<file path="config.mk">
export PLATFORM = ihp-sg13g2
export DESIGN_NAME = cnt_stream_decoder
export DESIGN_NICKNAME = d
export VERILOG_FILES = /design/src/rtl/cnt_stream_pkg.sv /design/src/rtl/cnt_stream_fifo.sv /design/src/rtl/cnt_stream_decoder.sv
export SDC_FILE = /design/constraint.sdc
export NUM_CORES = 1
export LEC_CHECK = 0
export ABC_CLOCK_PERIOD_IN_PS = 2400
export BUFFER_PORTS_ARGS = -buffer_cell sg13g2_buf_2
export CORE_MARGIN = 30
export CORE_UTILIZATION = 55
export CTS_CLUSTER_SIZE = 7
export DETAILED_ROUTE_END_ITERATION = 8
export GPL_TIMING_DRIVEN = 0
export PLACE_DENSITY = 0.73
export RECOVER_POWER = 100
export SLEW_MARGIN = 20
export SYNTH_ARGS = -nofsm -noshare
export SYNTH_HDL_FRONTEND = slang
export SYNTH_HIERARCHICAL = 1
export SYNTH_SLANG_ARGS = --single-unit
</file>
<file path="constraint.sdc">
create_clock -name clk -period 2.4 [get_ports clk]
set_input_delay 0.72 -clock clk [delete_from_list [all_inputs] [get_ports clk]]
set_output_delay 0.72 -clock clk [all_outputs]
set_load 0.05 [all_outputs]
</file>
<file path="src/rtl/cnt_stream_pkg.sv">
// Shared types for the counter-whitened stream decoder.
package cnt_stream_pkg;

   typedef enum logic {SEEK, RUN} dec_state_t;

   localparam int DATA_W_DEF = 8;

   typedef logic [DATA_W_DEF-1:0] byte_t;

endpackage

</file>
<file path="src/rtl/cnt_stream_fifo.sv">
// Synchronous FIFO with occupancy counter; head data reads as zero while empty.
// A push into a full FIFO is accepted only when a pop happens in the same cycle.
module cnt_stream_fifo #(
   parameter int DEPTH  = 4,
   parameter int DATA_W = 8
) (
   input  logic              clk,
   input  logic              rst_n,
   input  logic              clr,
   input  logic              push,
   input  logic [DATA_W-1:0] push_data,
   input  logic              pop,
   output logic [DATA_W-1:0] pop_data,
   output logic              full,
   output logic              empty
);

   localparam int AW = $clog2(DEPTH);

   logic [DATA_W-1:0] mem [DEPTH];
   logic [AW-1:0]     wr_ptr;
   logic [AW-1:0]     rd_ptr;
   logic [AW:0]       used;
   logic              do_push;
   logic              do_pop;

   assign full     = (used == (AW+1)'(DEPTH));
   assign empty    = (used == '0);
   assign do_pop   = pop & ~empty & ~clr;
   assign do_push  = push & (~full | do_pop) & ~clr;
   assign pop_data = empty ? '0 : mem[rd_ptr];

   always_ff @(posedge clk or negedge rst_n) begin
      if (!rst_n) begin
         wr_ptr <= '0;
         rd_ptr <= '0;
         used   <= '0;
      end else if (clr) begin
         wr_ptr <= '0;
         rd_ptr <= '0;
         used   <= '0;
      end else begin
         if (do_push) wr_ptr <= wr_ptr + 1'b1;
         if (do_pop)  rd_ptr <= rd_ptr + 1'b1;
         case ({do_push, do_pop})
            2'b10:   used <= used + 1'b1;
            2'b01:   used <= used - 1'b1;
            default: used <= used;
         endcase
      end
   end

   // NOTE: storage is not reset; stale entries are never visible because
   // pop_data is forced to zero while the FIFO is empty.
   always_ff @(posedge clk) begin
      if (do_push) mem[wr_ptr] <= push_data;
   end

endmodule

</file>
<file path="src/rtl/cnt_stream_decoder.sv">
// Counter-whitened stream decoder: removes the running count and buffers payload.
// Optional drop statistics counter enabled by CNT_STREAM_DECODER_STATS_EN.
module cnt_stream_decoder
   import cnt_stream_pkg::*;
#(
   parameter int DATA_W = DATA_W_DEF,
   parameter int DEPTH  = 4
) (
   input  logic              clk,
   input  logic              rst_n,
   input  logic [DATA_W-1:0] in_data,
   input  logic              in_valid,
   input  logic              in_sync,
   input  logic              clr,
   output logic [DATA_W-1:0] out_data,
   output logic              out_valid,
   input  logic              out_ready,
   output logic              locked,
`ifdef CNT_STREAM_DECODER_STATS_EN
   output logic [15:0]       drop_cnt,
`endif
   output logic              ovf
);

   dec_state_t        state;
   logic [DATA_W-1:0] count;
   logic              accept;
   logic              is_run;
   logic              push;
   logic [DATA_W-1:0] push_data;
   logic              fifo_full;
   logic              fifo_empty;
   logic              ovf_drop;

   assign accept    = in_valid & ~clr;
   assign is_run    = (state == RUN);
   assign push      = accept & (is_run | in_sync);
   assign push_data = in_sync ? in_data : in_data - count;
   // Full means non-empty, so only a missing out_ready can cause a drop.
   assign ovf_drop  = push & fifo_full & ~out_ready;
   assign out_valid = ~fifo_empty;
   assign locked    = is_run;

   cnt_stream_fifo #(
      .DEPTH  (DEPTH),
      .DATA_W (DATA_W)
   ) u_fifo (
      .clk       (clk),
      .rst_n     (rst_n),
      .clr       (clr),
      .push      (push),
      .push_data (push_data),
      .pop       (out_ready),
      .pop_data  (out_data),
      .full      (fifo_full),
      .empty     (fifo_empty)
   );

   always_ff @(posedge clk or negedge rst_n) begin
      if (!rst_n) begin
         state <= SEEK;
         count <= '0;
         ovf   <= 1'b0;
      end else if (clr) begin
         state <= SEEK;
         count <= '0;
         ovf   <= 1'b0;
      end else begin
         if (accept && in_sync) begin
            state <= RUN;
            count <= DATA_W'(1);
         end else if (accept && is_run) begin
            count <= count + 1'b1;
         end
         if (ovf_drop) ovf <= 1'b1;
      end
   end

`ifdef CNT_STREAM_DECODER_STATS_EN
   logic seek_drop;

   assign seek_drop = accept & ~is_run & ~in_sync;

   always_ff @(posedge clk or negedge rst_n) begin
      if (!rst_n) begin
         drop_cnt <= '0;
      end else if (clr) begin
         drop_cnt <= '0;
      end else if ((seek_drop || ovf_drop) && drop_cnt != 16'hFFFF) begin
         drop_cnt <= drop_cnt + 1'b1;
      end
   end
`endif

endmodule

</file>
==> After elaboration in Yosys (flattened, before gate mapping) <==
Memory sizes are Yosys's and may differ from the RTL's.
Index checks and enable logic that the tools add are counted.
{ "word_totals": {"rom_bits": 0, "output_inout_bits": 11, "mem_bits_rw": 32, "memories": 1, "in_bits": 14, "regBits": 17, "word_cells": 56, "latch_bits": 0} }
{ "classes": {"mux": 17, "n_eq_ne": 3, "reduce_logical": 9, "addsub": 6, "multipliers": 0, "n_shift": 0, "order_cmp": 0, "n_bitwise": 14, "n_div": 0} }
{ "mem_list": {"columns": ["memory", "words", "width", "read_ports", "rd_ports_with_merged_regs", "write_ports", "line_no", "rtl"], "rows": [
  ["u_fifo.mem", 4, 8, 1, 0, 1, "cnt_stream_fifo.sv:20", "logic [DATA_W-1:0] mem [DEPTH];"]
]} }
{ "ops": {"columns": ["operator", "n"], "rows": [
  ["$mux 8", 5],
  ["$add 8x1->8 const B", 1],
  ["$and 1x1->1", 8],
  ["$mux 2", 4],
  ["$reduce_bool 2->1", 4],
  ["$sub 8x8->8", 1],
  ["$mux 1", 6],
  ["$pmux 3 s2", 1],
  ["$reduce_bool 3->1", 2],
  ["$add 2x1->2 const B", 2],
  ["$not 1->1", 4],
  ["$add 3x1->3 const B", 1],
  ["$eq 3x3->1 const B", 1],
  ["$logic_not 3->1", 1],
  ["$mux 3", 1],
  ["$sub 3x1->3 const B", 1],
  ["$eq 2x1->1 const B", 1],
  ["$eq 2x2->1 const B", 1],
  ["$logic_and 1x1->1", 2],
  ["$or 1x1->1", 2]
]} }

==> Longest topological paths before layout <==
Gate-level depths: netlist (run 1).
{ "logic_depth": {"depth_word": 10, "depth_mapped": 8, "ltp_nobuf": 7} }

==> By module <==
The synthesis (run 1) kept the hierarchy.
{ "modules_own_cells": {"columns": ["module", "seq_area_each_um2", "instances", "area_per_inst_um2", "cells_each"], "rows": [
  ["cnt_stream_fifo", 1910.6, 1, 3438.2, 142],
  ["cnt_stream_decoder", 489.9, 1, 1894.1, 160]
]} }

==> Least setup slack after synthesis (run 1) <==
OpenSTA, ideal clock, no wires.
{ "synth_timing": {"kind": "input-to-reg", "from": "input port in_data[0]", "to": "memory u_fifo.mem[0][5]", "path_slack_ns": 0.516, "setup_ns": 0.123, "arrival_time_ns": 1.761, "required_time_ns": 2.277, "path_buffers": 0, "cell_stages": 7, "cell_sequence": "nand2b_2 -> a221oi_1 -> nor3_1 -> nor4_2 -> a21o_1 -> nand4_1 -> mux2_1"} }
{ "synth_via": {"elab_chain_cells": 2} }
{ "synth_rtl": {"columns": ["item", "line_no", "rtl"], "rows": [
  ["start: declaration", "cnt_stream_decoder.sv:11", "input logic [DATA_W-1:0] in_data,"],
  ["$sub 8x8->8", "cnt_stream_decoder.sv:38", "assign push_data = in_sync ? in_data : in_data - count;"],
  ["$mux 8", "cnt_stream_decoder.sv:38", null],
  ["named net push_data[5]", "cnt_stream_decoder.sv:30", "logic [DATA_W-1:0] push_data;"],
  ["end: declaration", "cnt_stream_fifo.sv:20", null]
]} }
The timed path passes the listed nets, and every way through them passes these cells.

==> Worst setup path in the final report (run 1) <==
{ "layout_timing": {"from": "register u_fifo.rd_ptr[0]", "to": "output port out_data[2]"} }
{ "layout_via": {"elab_chain_cells": 2} }
{ "layout_rtl": {"columns": ["item", "line_no", "rtl"], "rows": [
  ["start: declaration", "cnt_stream_fifo.sv:22", "logic [AW-1:0] rd_ptr;"],
  ["start signal: assignment", "cnt_stream_fifo.sv:44", "if (do_pop) rd_ptr <= rd_ptr + 1'b1;"],
  ["$mem_v2 4x8", null, null],
  ["$mux 8", "cnt_stream_fifo.sv:31", "assign pop_data = empty ? '0 : mem[rd_ptr];"],
  ["end: declaration", "cnt_stream_decoder.sv:15", "output logic [DATA_W-1:0] out_data,"]
]} }
No other way between the ends.

==> out/qor.csv, run 1 <==
stage,metric,value,unit
clocking,htreeDepth,3,
place,io_buffers,21,
clocking,worstSkewPairLatency,230,ps
global_route,antenna_found_initial,0,
power_and_ir_drop,peakVddDrop,3.15,mV
sta,drv_fanout,0,
global_route,grt_pass1_vias,2433,
synth,syn-cell-area,5330,um2
synth,yosysUniqueCellTypes,34,
die,die-height,158,um
place,gp_congestion,0.497,
power_and_ir_drop,power_frac_comb,0.113,
power_and_ir_drop,power_density,294,nW/um2
die,std_cell_rows,25,
sta,slew_violations,0,
clocking,cts_setup_buffers,0,
critical_path,ff2ff_setup_slack,620,ps
die,num_io_pins,25,
synth,synth_top_cell_by_area,dfrbpq_1,
final_layout,postLayoutCellArea,5970,um2
global_route,grt_max_degree,9,
drt,via_per_inst,6.06,
final_layout,antennaDiodeCount,0,
power_and_ir_drop,clockPowerShare,0.191,
place,post-dp-hpwl,7.03,mm
power_and_ir_drop,p_int,0.00145,W
synth,synth_flop_cell,dfrbpq_1,
power_and_ir_drop,switching_power,0.000301,W
clocking,cts.sinks,49,
drt,postRouteAntennaNets,0,
place,pre_cts_ws,146,ps
drt,dr.pass1.iters,4,
final_layout,fillers,488,
critical_path,critPathMaxFanout,8,
global_route,grt_pass1_wl,14.5,mm
drt,routed_wl,9.03,mm
final_layout,final_util,0.645,
critical_path,r2r-start,count[0],
critical_path,crit_required,1680,ps
clocking,cts.clk_slew.worst_paths,50,ps
sta,finalSetupViolCount,0,
sta,finalHoldViolCount,0,
clocking,cts_buffers,9,
clocking,clockRootBuffer,buf_4,
synth,synth.avg_cell_area,17.7,um2
drt,drt-initial-drc-count,133,
flow_run,drv_cap,0,
final_layout,nNetsFinal,395,
run_status,status,finished clean,
synth,synth_cells,302,
critical_path,crit_path_end,out_data[2],
power_and_ir_drop,power_leakage,229,nW
clocking,hold_buffers,0,
synth,ys_ff_latch,49,
power_and_ir_drop,swShare,0.172,
sta,fin_ws,207,ps
die,die_width,158,um
power_and_ir_drop,fin_total_pwr,0.00176,W
synth,synth_top_area_share,0.450,
sta,fmax,456,MHz
sta,relSlewSlack,0.850,
synth,yosysMostFrequentCell,dfrbpq_1,
synth,synthTopCellsByCount,"49 x dfrbpq_1, 33 x mux2_1, 23 x nor2_1, 20 x nor2b_1, 19 x nand2_1",
critical_path,startpoint_type,flop,
die,taps,0,
synth,ys_seq_area_frac,0.450,
drt,avgRoutedWirePerCell,23.4,um
clocking,cts_tree,done,
die,core,9250,um2
critical_path,path_class,reg2out,
power_and_ir_drop,p_seq_frac,0.695,
sta,rsz0062_at_grt,no,
critical_path,crit_path_start,u_fifo/rd_ptr[0],
critical_path,worstRegToRegCells,7,
final_layout,drive_above_1_share,0.0699,
die,dieArea,25100,um2
critical_path,crit_arrival,1470,ps
drt,route.detailed.drc,0,
sta,fin_skew,5.07,ps
clocking,cts_resized,0,
hold_path,worstHoldPathCells,1,
sta,period_share,0.914,
sta,setup_tns,0,ps
hold_path,hp-class,reg2reg,
drt,vias,2341,
global_route,grt_overflow_total,0,
sta,min_period,2190,ps
final_layout,syn_to_final_growth,11.9,%
clocking,cts_buffer_depth,2,
sta,worstMarginPinSlew,377,ps
place,dpl_cell_area,5860,um2
die,initial_core_util,0.576,
synth,ys_top_cells_by_area,"dfrbpq_1 45%, mux2_1 11%, mux4_1 5.7%, xnor2_1 3.5%, nor2b_1 3.4%",
critical_path,endpoint_kind,primary output,
critical_path,r2r-end,u_fifo/mem[3][5],
global_route,gr-usage-all-layers,0.0493,
synth,yosysWarnings,4,
==> registers in the layout, indices dropped and copies added (netlist names) <==
| name | flops |
|---|---|
| locked | 1 |
| u_fifo/rd_ptr | 2 |
| count | 8 |
| u_fifo/mem | 32 |
| ovf | 1 |
| u_fifo/wr_ptr | 2 |
| u_fifo/used | 3 |
==> worst min-delay path by stage <==
stage	from	to	slack, ps
6_report	u_fifo/mem[3][2]	u_fifo/mem[3][2]	320
5_1_grt	u_fifo/mem[2][5]	u_fifo/mem[2][5]	330
4_1_cts	u_fifo/mem[2][0]	u_fifo/mem[2][0]	320
3_5_place_dp	ovf	ovf	310
3_3_place_gp	u_fifo/mem[0][6]	u_fifo/mem[0][6]	310
2_1_floorplan	u_fifo/wr_ptr[1]	u_fifo/wr_ptr[1]	300
==> cell usage in the layout, fill, tap and decap left out, types with 5 or more instances in the layout <==
cell type	synthesis	routed
mux2_1	33	33
a21oi_1	10	10
dfrbpq_1	49	49
nand3_1	8	8
a21o_1	5	5
buf_1	8	37
inv_1	17	24
nor2_1	23	23
buf_2	3	14
a22oi_1	5	5
mux4_1	8	8
nor4_1	10	11
buf_4	3	10
xnor2_1	13	13
tiehi	1	32
nand4_1	8	8
nand2_1	19	19
o21ai_1	16	16
nor2b_1	20	20
nor3_1	14	14
nand2b_1	7	8
==> logic make-up (layout without fill, tap and decap cells) <==
group | count (synthesis) | in the layout | synth area share
flops | 49 | 49 | 0.450
simple gates | 124 | 124 | 0.215
mux | 41 | 41 | 0.169
other cells | 1 | 32 | 0.00136
compound gates | 40 | 40 | 0.0772
buf+inv | 32 | 85 | 0.0459
xor+xnor | 15 | 15 | 0.0408
==> stage by stage <==
step / cells / hold WS (ps)
final: 386 / 320
after CTS: 386 / 324
after global placement: 354 / 308
after floorplan: 333 / 298
after global routing: 386 / 332
after detailed placement: 370 / 309
==> power by group through the flow <==
stage                     Combinational (W)  Clock (W)  Sequential [W]
after global routing               0.000216   0.000375         0.00122
after floorplan                    0.000156          0         0.00123
final                              0.000199   0.000336         0.00122
after global placement             0.000195          0         0.00123
after detailed placement           0.000202          0         0.00124
after CTS                          0.000203   0.000348         0.00122
==> final cells by class <==
type	instances	area (um2)	area share
clock inverters	7	38.1	0.00638
repair buffers	37	292	0.0490
inverters	17	92.5	0.0155
flip-flops and latches	49	2400	0.402
multi-input cells	220	2660	0.446
plain buffers	15	118	0.0198
tie cells	32	232	0.0389
clock buffers	9	131	0.0219
==> worst max-delay path, cell delays in order, from the launching register on <==
cell and delay, ps:
dfrbpq_1 170, buf_1 160, buf_1 360, mux4_1 330
nor2b_1 80, buf_2 140
==> routing by layer <==
metal   up-vias  routed length (um)  GRT usage
Metal1     1252                   -          -
Metal3       31                4230     0.0817
Metal2     1058                4670      0.120
Metal5        -                   0          0
Metal4        0                 130          0
(Power assumes the default switching activity.)
==> run 2, diff against run 1 <==
SETUP_SLACK_MARGIN = 0.02   (was unset)
SYNTH_HIERARCHICAL = unset   (was 1)
==> run 2 against run 1 <==
Compared with the run above:
- sequential cell count is the same
- cell area grew 0.15%
- cell count grew 10%
- synthesized area shrank 0.82%
- via count grew 9.0%
- power grew 4.0%
- worst hold slack lost 33 ps
- critical path depth grew 7
- clock power is essentially flat
- sequential power grew 3%
- critical path type is now in2reg
- critical endpoint is now u_fifo.mem[1][1]
- largest cell class unchanged
- highest routed layer unchanged
==> out/qor.csv, run 2 <==
stage,metric,value,unit,change
run_status,status,finished clean,,
drt,postRouteAntennaNets,0,,unchanged
global_route,grt_pass1_wl,15.7,mm,+8.8%
synth,synth_cells,338,,+12%
critical_path,worst_path_max_delay_cell,buf_1,,
critical_path,critPathMaxFanout,8,,unchanged
place,pre_cts_ws,-195,ps,-341 ps
die,core,9210,um2,-0.49%
sta,drv_fanout,0,,unchanged
sta,holdWs,288,ps,-32.6 ps
critical_path,cpMostUsedCell,buf_1,,
clocking,clockRootBuffer,buf_4,,
clocking,cts_setup_buffers,0,,unchanged
sta,finalSetupViolCount,0,,unchanged
die,die-height,158,um,-0.26%
sta,worstMarginPinSlew,393,ps,+16.5 ps
clocking,cts_resized,0,,unchanged
hold_path,hp-class,reg2reg,,
hold_path,worstHoldPathCells,2,,+1
clocking,worstSkewPairLatency,230,ps,about the same
final_layout,syn_to_final_growth,13.0,%,
synth,synth.avg_cell_area,15.6,um2,-11%
synth,yosysMostFrequentCell,nand2_1,,
critical_path,crit_arrival,2330,ps,+860 ps
power_and_ir_drop,switching_power,0.000352,W,+17%
drt,drt-initial-drc-count,151,,+14%
synth,ys_top_cells_by_area,"dfrbpq_1 45%, nand2_1 7.1%, o21ai_1 6.7%, mux4_1 5.8%, nor2_1 5.4%",,
final_layout,fillers,474,,-2.9%
clocking,cts_tree,done,,
power_and_ir_drop,p_seq_frac,0.691,,-0.004
sta,finalHoldViolCount,0,,unchanged
drt,avgRoutedWirePerCell,23.6,um,+0.97%
clocking,cts.clk_slew.worst_paths,50,ps,about the same
final_layout,final_common_cell,nand2_1,,
flow_run,drv_cap,0,,unchanged
die,taps,0,,unchanged
clocking,cts_buffer_depth,2,,unchanged
drt,route.detailed.drc,0,,unchanged
final_layout,top_regs,"u_fifo.mem x32, count x8, u_fifo.used x3",,
global_route,grt_max_degree,9,,unchanged
place,post-dp-hpwl,7.91,mm,+12%
critical_path,endpoint_kind,flop,,
sta,fmax,447,MHz,-2.0%
final_layout,largest_reg_flops,32,,unchanged
synth,ys_ff_latch,49,,unchanged
clocking,htreeDepth,3,,unchanged
synth,synth_top_area_share,0.454,,+0.00372
synth,ys_seq_area_frac,0.454,,+0.00372
critical_path,cp_num_cells,12,,+7
power_and_ir_drop,peakVddDrop,2.17,mV,-31%
final_layout,nNetsFinal,435,,+10%
die,dieArea,25000,um2,-0.51%
power_and_ir_drop,power_leakage,228,nW,-0.39%
power_and_ir_drop,power_frac_comb,0.125,,+0.012
critical_path,startpoint_type,input pin,,
final_layout,drive_above_1_share,0.0634,,-0.00657
critical_path,crit_required,2490,ps,+810 ps
place,dp.cells,408,,+10%
drt,dr.pass1.iters,4,,unchanged
power_and_ir_drop,power_density,305,nW/um2,+3.8%
final_layout,top_register,u_fifo.mem,,
die,die_width,158,um,-0.26%
global_route,antenna_found_initial,0,,unchanged
critical_path,path_class,in2reg,,
critical_path,path_cells,buf_2 -> buf_1 -> inv_1 -> a221oi_1 -> buf_2 -> and2_1 -> nand2b_1 -> buf_2 -> buf_1 -> buf_1 -> buf_1 -> o21ai_1,,
power_and_ir_drop,clockPowerShare,0.184,,-0.007
sta,min_period,2240,ps,+45.7 ps
synth,synth_top_cell_by_area,dfrbpq_1,,
die,std_cell_rows,25,,unchanged
synth,yosysWarnings,1,,-3
die,num_io_pins,25,,unchanged
place,gp_congestion,0.492,,-1.1%
sta,slew_violations,0,,unchanged
synth,synthTopCellsByCount,"52 x nand2_1, 49 x dfrbpq_1, 39 x nor2_1, 39 x o21ai_1, 16 x xnor2_1",,
critical_path,worstRegToRegCells,9,,+2
global_route,gr-usage-all-layers,0.0565,,+0.00718
drt,vias,2551,,+9.0%
clocking,cts.sinks,49,,unchanged
clocking,hold_buffers,0,,unchanged
clocking,cts_buffers,9,,unchanged
sta,fin_skew,6.32,ps,+1.25 ps
place,io_buffers,22,,+4.8%
die,initial_core_util,0.574,,-0.00189
final_layout,antennaDiodeCount,0,,unchanged
global_route,grt_pass1_vias,2549,,+4.8%
final_layout,layoutNonFillerInstCount,426,,+10%
power_and_ir_drop,p_int,0.00147,W,+1.3%
global_route,grt_overflow_total,0,,unchanged
synth,yosysUniqueCellTypes,32,,-5.9%
power_and_ir_drop,fin_total_pwr,0.00182,W,+4.0%
sta,period_share,0.933,,+0.0191
critical_path,crit_family,buffers and inverters,,
sta,fin_ws,161,ps,-45.7 ps
final_layout,final_util,0.649,,+0.00416
final_layout,final_cell_mix,"52 x nand2_1, 49 x dfrbpq_1, 41 x buf_1, 39 x nor2_1, 39 x o21ai_1",,
drt,via_per_inst,5.99,,-1.3%
sta,relSlewSlack,0.843,,-0.00657
synth,synth_flop_cell,dfrbpq_1,,
synth,syn-cell-area,5290,um2,-0.82%
sta,rsz0062_at_grt,no,,
critical_path,worst-path-buf-inv,8,,+5
drt,routed_wl,10.1,mm,+11%
critical_path,slowest_delay,200,ps,-160 ps
power_and_ir_drop,swShare,0.193,,+0.0214
## run 2: changes by cell type after synthesis, moves of 11 or more
cell / previous run / this run
nor2_1: 23 / 39
o21ai_1: 16 / 39
and2_1: 3 / 14
mux2_1: 33 / 1
nor2b_1: 20 / 8
nand2_1: 19 / 52
## run 2: power groups by stage
stage	combinational, W	clock [W]	sequential [W]
after detailed placement	0.000233	0	0.00128
after global routing	0.000253	0.000376	0.00126
after CTS	0.000234	0.000345	0.00126
final	0.000229	0.000336	0.00126
after global placement	0.000219	0	0.00127
after floorplan	0.000168	0	0.00127
## run 2: cell type report
| type | instances | area [um2] | area share |
|---|---|---|---|
| Tie cell | 32 | 232 | 0.0389 |
| Clock buffer | 9 | 131 | 0.0219 |
| Multi-Input combinational cell | 259 | 2650 | 0.443 |
| Clock inverter | 7 | 38.1 | 0.00638 |
| Sequential cell | 49 | 2400 | 0.402 |
| Buffer | 15 | 131 | 0.0219 |
| Inverter | 14 | 81.6 | 0.0137 |
| Timing Repair Buffer | 41 | 318 | 0.0531 |
## run 2: per-stage QoR
| step | setup TNS (ps) | instance area (um2) |
|---|---|---|
| after floorplan | 0 | 5510 |
| after global placement | 0 | 5710 |
| after detailed placement | -2440 | 5840 |
| after CTS | 0 | 6010 |
| after global routing | 0 | 5980 |
| final | 0 | 5980 |
## run 2: cells by family (layout without fill, tap and decap cells)
kind of cell | count (synthesis) | count (layout) | synth area share
other | 1 | 32 | 0.00137
DFF | 49 | 49 | 0.454
buffers and inverters | 29 | 86 | 0.0425
xor gates and xnor gates | 19 | 19 | 0.0521
muxes | 9 | 9 | 0.0611
AOI/OAI and AO/OA | 66 | 66 | 0.123
and+or+nand+nor | 165 | 165 | 0.266
## run 2: final timing paths
check / from / end / slack (ps)
setup / recovery: in_sync / u_fifo.mem[1][1] / 160
hold / removal: u_fifo.mem[3][3] / u_fifo.mem[3][3] / 290
setup reg to reg: count[4] / u_fifo.mem[2][7] / 660
hold reg to reg: u_fifo.mem[3][3] / u_fifo.mem[3][3] / 290
max in group asynchronous: rst_n / u_fifo.wr_ptr[1] / 1230
min in group asynchronous: rst_n / count[7] / 850
## run 2: metal layers
layer / global-route usage / routed length (um)
Metal2: 0.144 / 5330
Metal3: 0.0883 / 4400
Metal4: 0.000185 / 328
Metal5: 0 / 0
## run 2: worst min-delay path, stage by stage, from the launching register on
cell	delay (ps)
dfrbpq_1	190
nand2_1	40
o21ai_1	40
==> run 3, diff against run 2 <==
RECOVER_POWER = 25   (was 100)
==> run 3 against run 2 <==
Compared with the run above:
- clock power is essentially flat
- sequential power is essentially flat
- routed wire length is 0.19% higher
- sequential share of layout area fell by 0.29 points
- cell area increased by 0.73%
- cell count stayed put
- sequential cell count stayed put
- die area is the same
- critical path depth unchanged
- global-route usage is the same
- worst hold slack worse by 0.66 ps
- non-clock buffer count is the same
- critical path type unchanged
==> out/qor.csv, run 3 (same netlist as run 2, synthesis figures left out) <==
stage,metric,value,unit,change
sta,fin_ws,168,ps,+6.52 ps
place,dp.cells,408,,unchanged
critical_path,crit_arrival,2320,ps,about the same
sta,worstMarginPinSlew,392,ps,-1.43 ps
flow_run,drv_cap,0,,unchanged
global_route,grt_max_degree,9,,unchanged
sta,min_period,2230,ps,-6.52 ps
die,std_cell_rows,25,,unchanged
sta,finalHoldViolCount,0,,unchanged
place,pre_cts_ws,-195,ps,unchanged
clocking,cts_tree,done,,
final_layout,top_register,u_fifo.mem,,
sta,slew_violations,0,,unchanged
sta,holdWs,287,ps,-0.659 ps
drt,vias,2530,,-0.82%
place,post-dp-hpwl,7.91,mm,unchanged
critical_path,path_cells,buf_2 -> buf_1 -> inv_1 -> a221oi_1 -> buf_2 -> and2_1 -> nand2b_1 -> buf_2 -> buf_1 -> buf_1 -> buf_1 -> o21ai_1,,
clocking,worstSkewPairLatency,230,ps,about the same
power_and_ir_drop,power_frac_comb,0.128,,+0.003
power_and_ir_drop,clockPowerShare,0.184,,about the same
critical_path,slowest_delay,190,ps,about the same
clocking,htreeDepth,3,,unchanged
clocking,cts_buffers,9,,unchanged
die,num_io_pins,25,,unchanged
global_route,grt_overflow_total,0,,unchanged
die,core,9210,um2,unchanged
drt,via_per_inst,5.94,,-0.82%
critical_path,crit_required,2490,ps,about the same
die,die_width,158,um,unchanged
power_and_ir_drop,switching_power,0.000354,W,+0.45%
global_route,grt_pass1_wl,15.7,mm,unchanged
power_and_ir_drop,power_leakage,227,nW,-0.40%
drt,postRouteAntennaNets,0,,unchanged
drt,avgRoutedWirePerCell,23.7,um,+0.19%
run_status,status,finished clean,,
hold_path,hp-class,reg2reg,,
sta,drv_fanout,0,,unchanged
final_layout,multiInputGateArea,2660,um2,+0.41%
power_and_ir_drop,fin_total_pwr,0.00183,W,+0.32%
final_layout,nNetsFinal,435,,unchanged
sta,period_share,0.930,,-0.00272
sta,fin_skew,5.91,ps,-0.413 ps
final_layout,syn_to_final_growth,13.8,%,
power_and_ir_drop,p_seq_frac,0.688,,-0.003
drt,dr.pass1.iters,4,,unchanged
global_route,antenna_found_initial,0,,unchanged
clocking,cts_buffer_depth,2,,unchanged
sta,relSlewSlack,0.844,,about the same
clocking,clockRootBuffer,buf_4,,
final_layout,top_regs,"u_fifo.mem x32, count x8, u_fifo.used x3",,
clocking,cts.sinks,49,,unchanged
final_layout,fillers,465,,-1.9%
die,initial_core_util,0.574,,unchanged
critical_path,cpMostUsedCell,buf_1,,
power_and_ir_drop,swShare,0.193,,+0.000239
global_route,grt_pass1_vias,2549,,unchanged
final_layout,regArea,2400,um2,unchanged
final_layout,layoutNonFillerInstCount,426,,unchanged
place,io_buffers,22,,unchanged
clocking,cts.clk_slew.worst_paths,50,ps,about the same
final_layout,final_common_cell,nand2_1,,
clocking,hold_buffers,0,,unchanged
die,dieArea,25000,um2,unchanged
die,die-height,158,um,unchanged
critical_path,path_class,in2reg,,
power_and_ir_drop,p_int,0.00148,W,+0.30%
drt,route.detailed.drc,0,,unchanged
sta,finalSetupViolCount,0,,unchanged
critical_path,worst_path_max_delay_cell,buf_1,,
critical_path,startpoint_type,input pin,,
critical_path,worst-path-buf-inv,8,,unchanged
power_and_ir_drop,power_density,304,nW/um2,-0.40%
place,gp_congestion,0.492,,unchanged
global_route,gr-usage-all-layers,0.0565,,unchanged
sta,rsz0062_at_grt,no,,
drt,drt-initial-drc-count,158,,+4.6%
final_layout,final_cell_mix,"52 x nand2_1, 49 x dfrbpq_1, 39 x nor2_1, 39 x o21ai_1, 32 x tiehi",,
sta,fmax,448,MHz,+0.29%
critical_path,crit_family,buffers and inverters,,
die,taps,0,,unchanged
critical_path,endpoint_kind,flop,,
final_layout,largest_reg_flops,32,,unchanged
critical_path,critPathMaxFanout,8,,unchanged
power_and_ir_drop,peakVddDrop,2.14,mV,-1.2%
final_layout,drive_above_1_share,0.101,,+0.0376
drt,routed_wl,10.1,mm,+0.19%
final_layout,antennaDiodeCount,0,,unchanged
==> run 3: worst paths after layout <==
check	from	endpoint	slack [ps]	cells after the start
min reg2reg	u_fifo.mem[3][3]	u_fifo.mem[3][3]	290	2
min in group asynchronous	rst_n	count[7]	850	2
max	in_sync	u_fifo.mem[1][1]	170	12
max reg2reg	u_fifo.used[0]	u_fifo.mem[1][4]	680	11
min	u_fifo.mem[3][3]	u_fifo.mem[3][3]	290	2
max in group asynchronous	rst_n	u_fifo.wr_ptr[1]	1230	3
==> run 3: stage by stage <==
stage / setup TNS (ps) / area [um2] / util
after detailed placement: -2440 / 5840 / 0.634
after global placement: 0 / 5710 / 0.620
after CTS: 0 / 6010 / 0.652
after global routing: 0 / 6020 / 0.654
after floorplan: 0 / 5510 / -
final: 0 / 6020 / 0.654
==> run 3: tightest hold or removal path, delay by kind of cell (launching register included) <==
kind             cells  cell delay [ps]
AND/OR/NAND/NOR      1               40
flip-flops           1              180
AO/OA/AOI/OAI        1               40
==> run 3: layout make-up <==
cell class / instances / share of cell area
Clock inverter: 7 / 0.00633
Inverter: 14 / 0.0136
Clock buffer: 9 / 0.0217
Sequential cell: 49 / 0.399
Buffer: 15 / 0.0238
Multi-Input combinational cell: 259 / 0.441
Timing Repair Buffer: 41 / 0.0561
Tie cell: 32 / 0.0386
==> run 3: per-layer routing <==
metal / global-route usage / wire length [um] / part of all wire / vias up
Metal1: - / - / - / 1344
Metal2: 0.144 / 5400 / 0.54 / 1150
Metal3: 0.0883 / 4370 / 0.43 / 36
Metal4: 0.000185 / 313 / 0.031 / 0
Metal5: 0 / 0 / 0 / -
==> run 3: what timing repair did <==
item / 4_1_cts / 5_1_grt
resized for setup: 0 / 0
setup buffers: 0 / 2
setup endpoints to repair: 0 / 13
==> run 3: power groups by stage <==
stage	logic (W)	registers, W	clock network (W)
after floorplan	0.000168	0.00127	0
after global placement	0.000219	0.00127	0
after detailed placement	0.000233	0.00128	0
after CTS	0.000234	0.00126	0.000345
after global routing	0.000258	0.00126	0.000376
final	0.000234	0.00126	0.000336
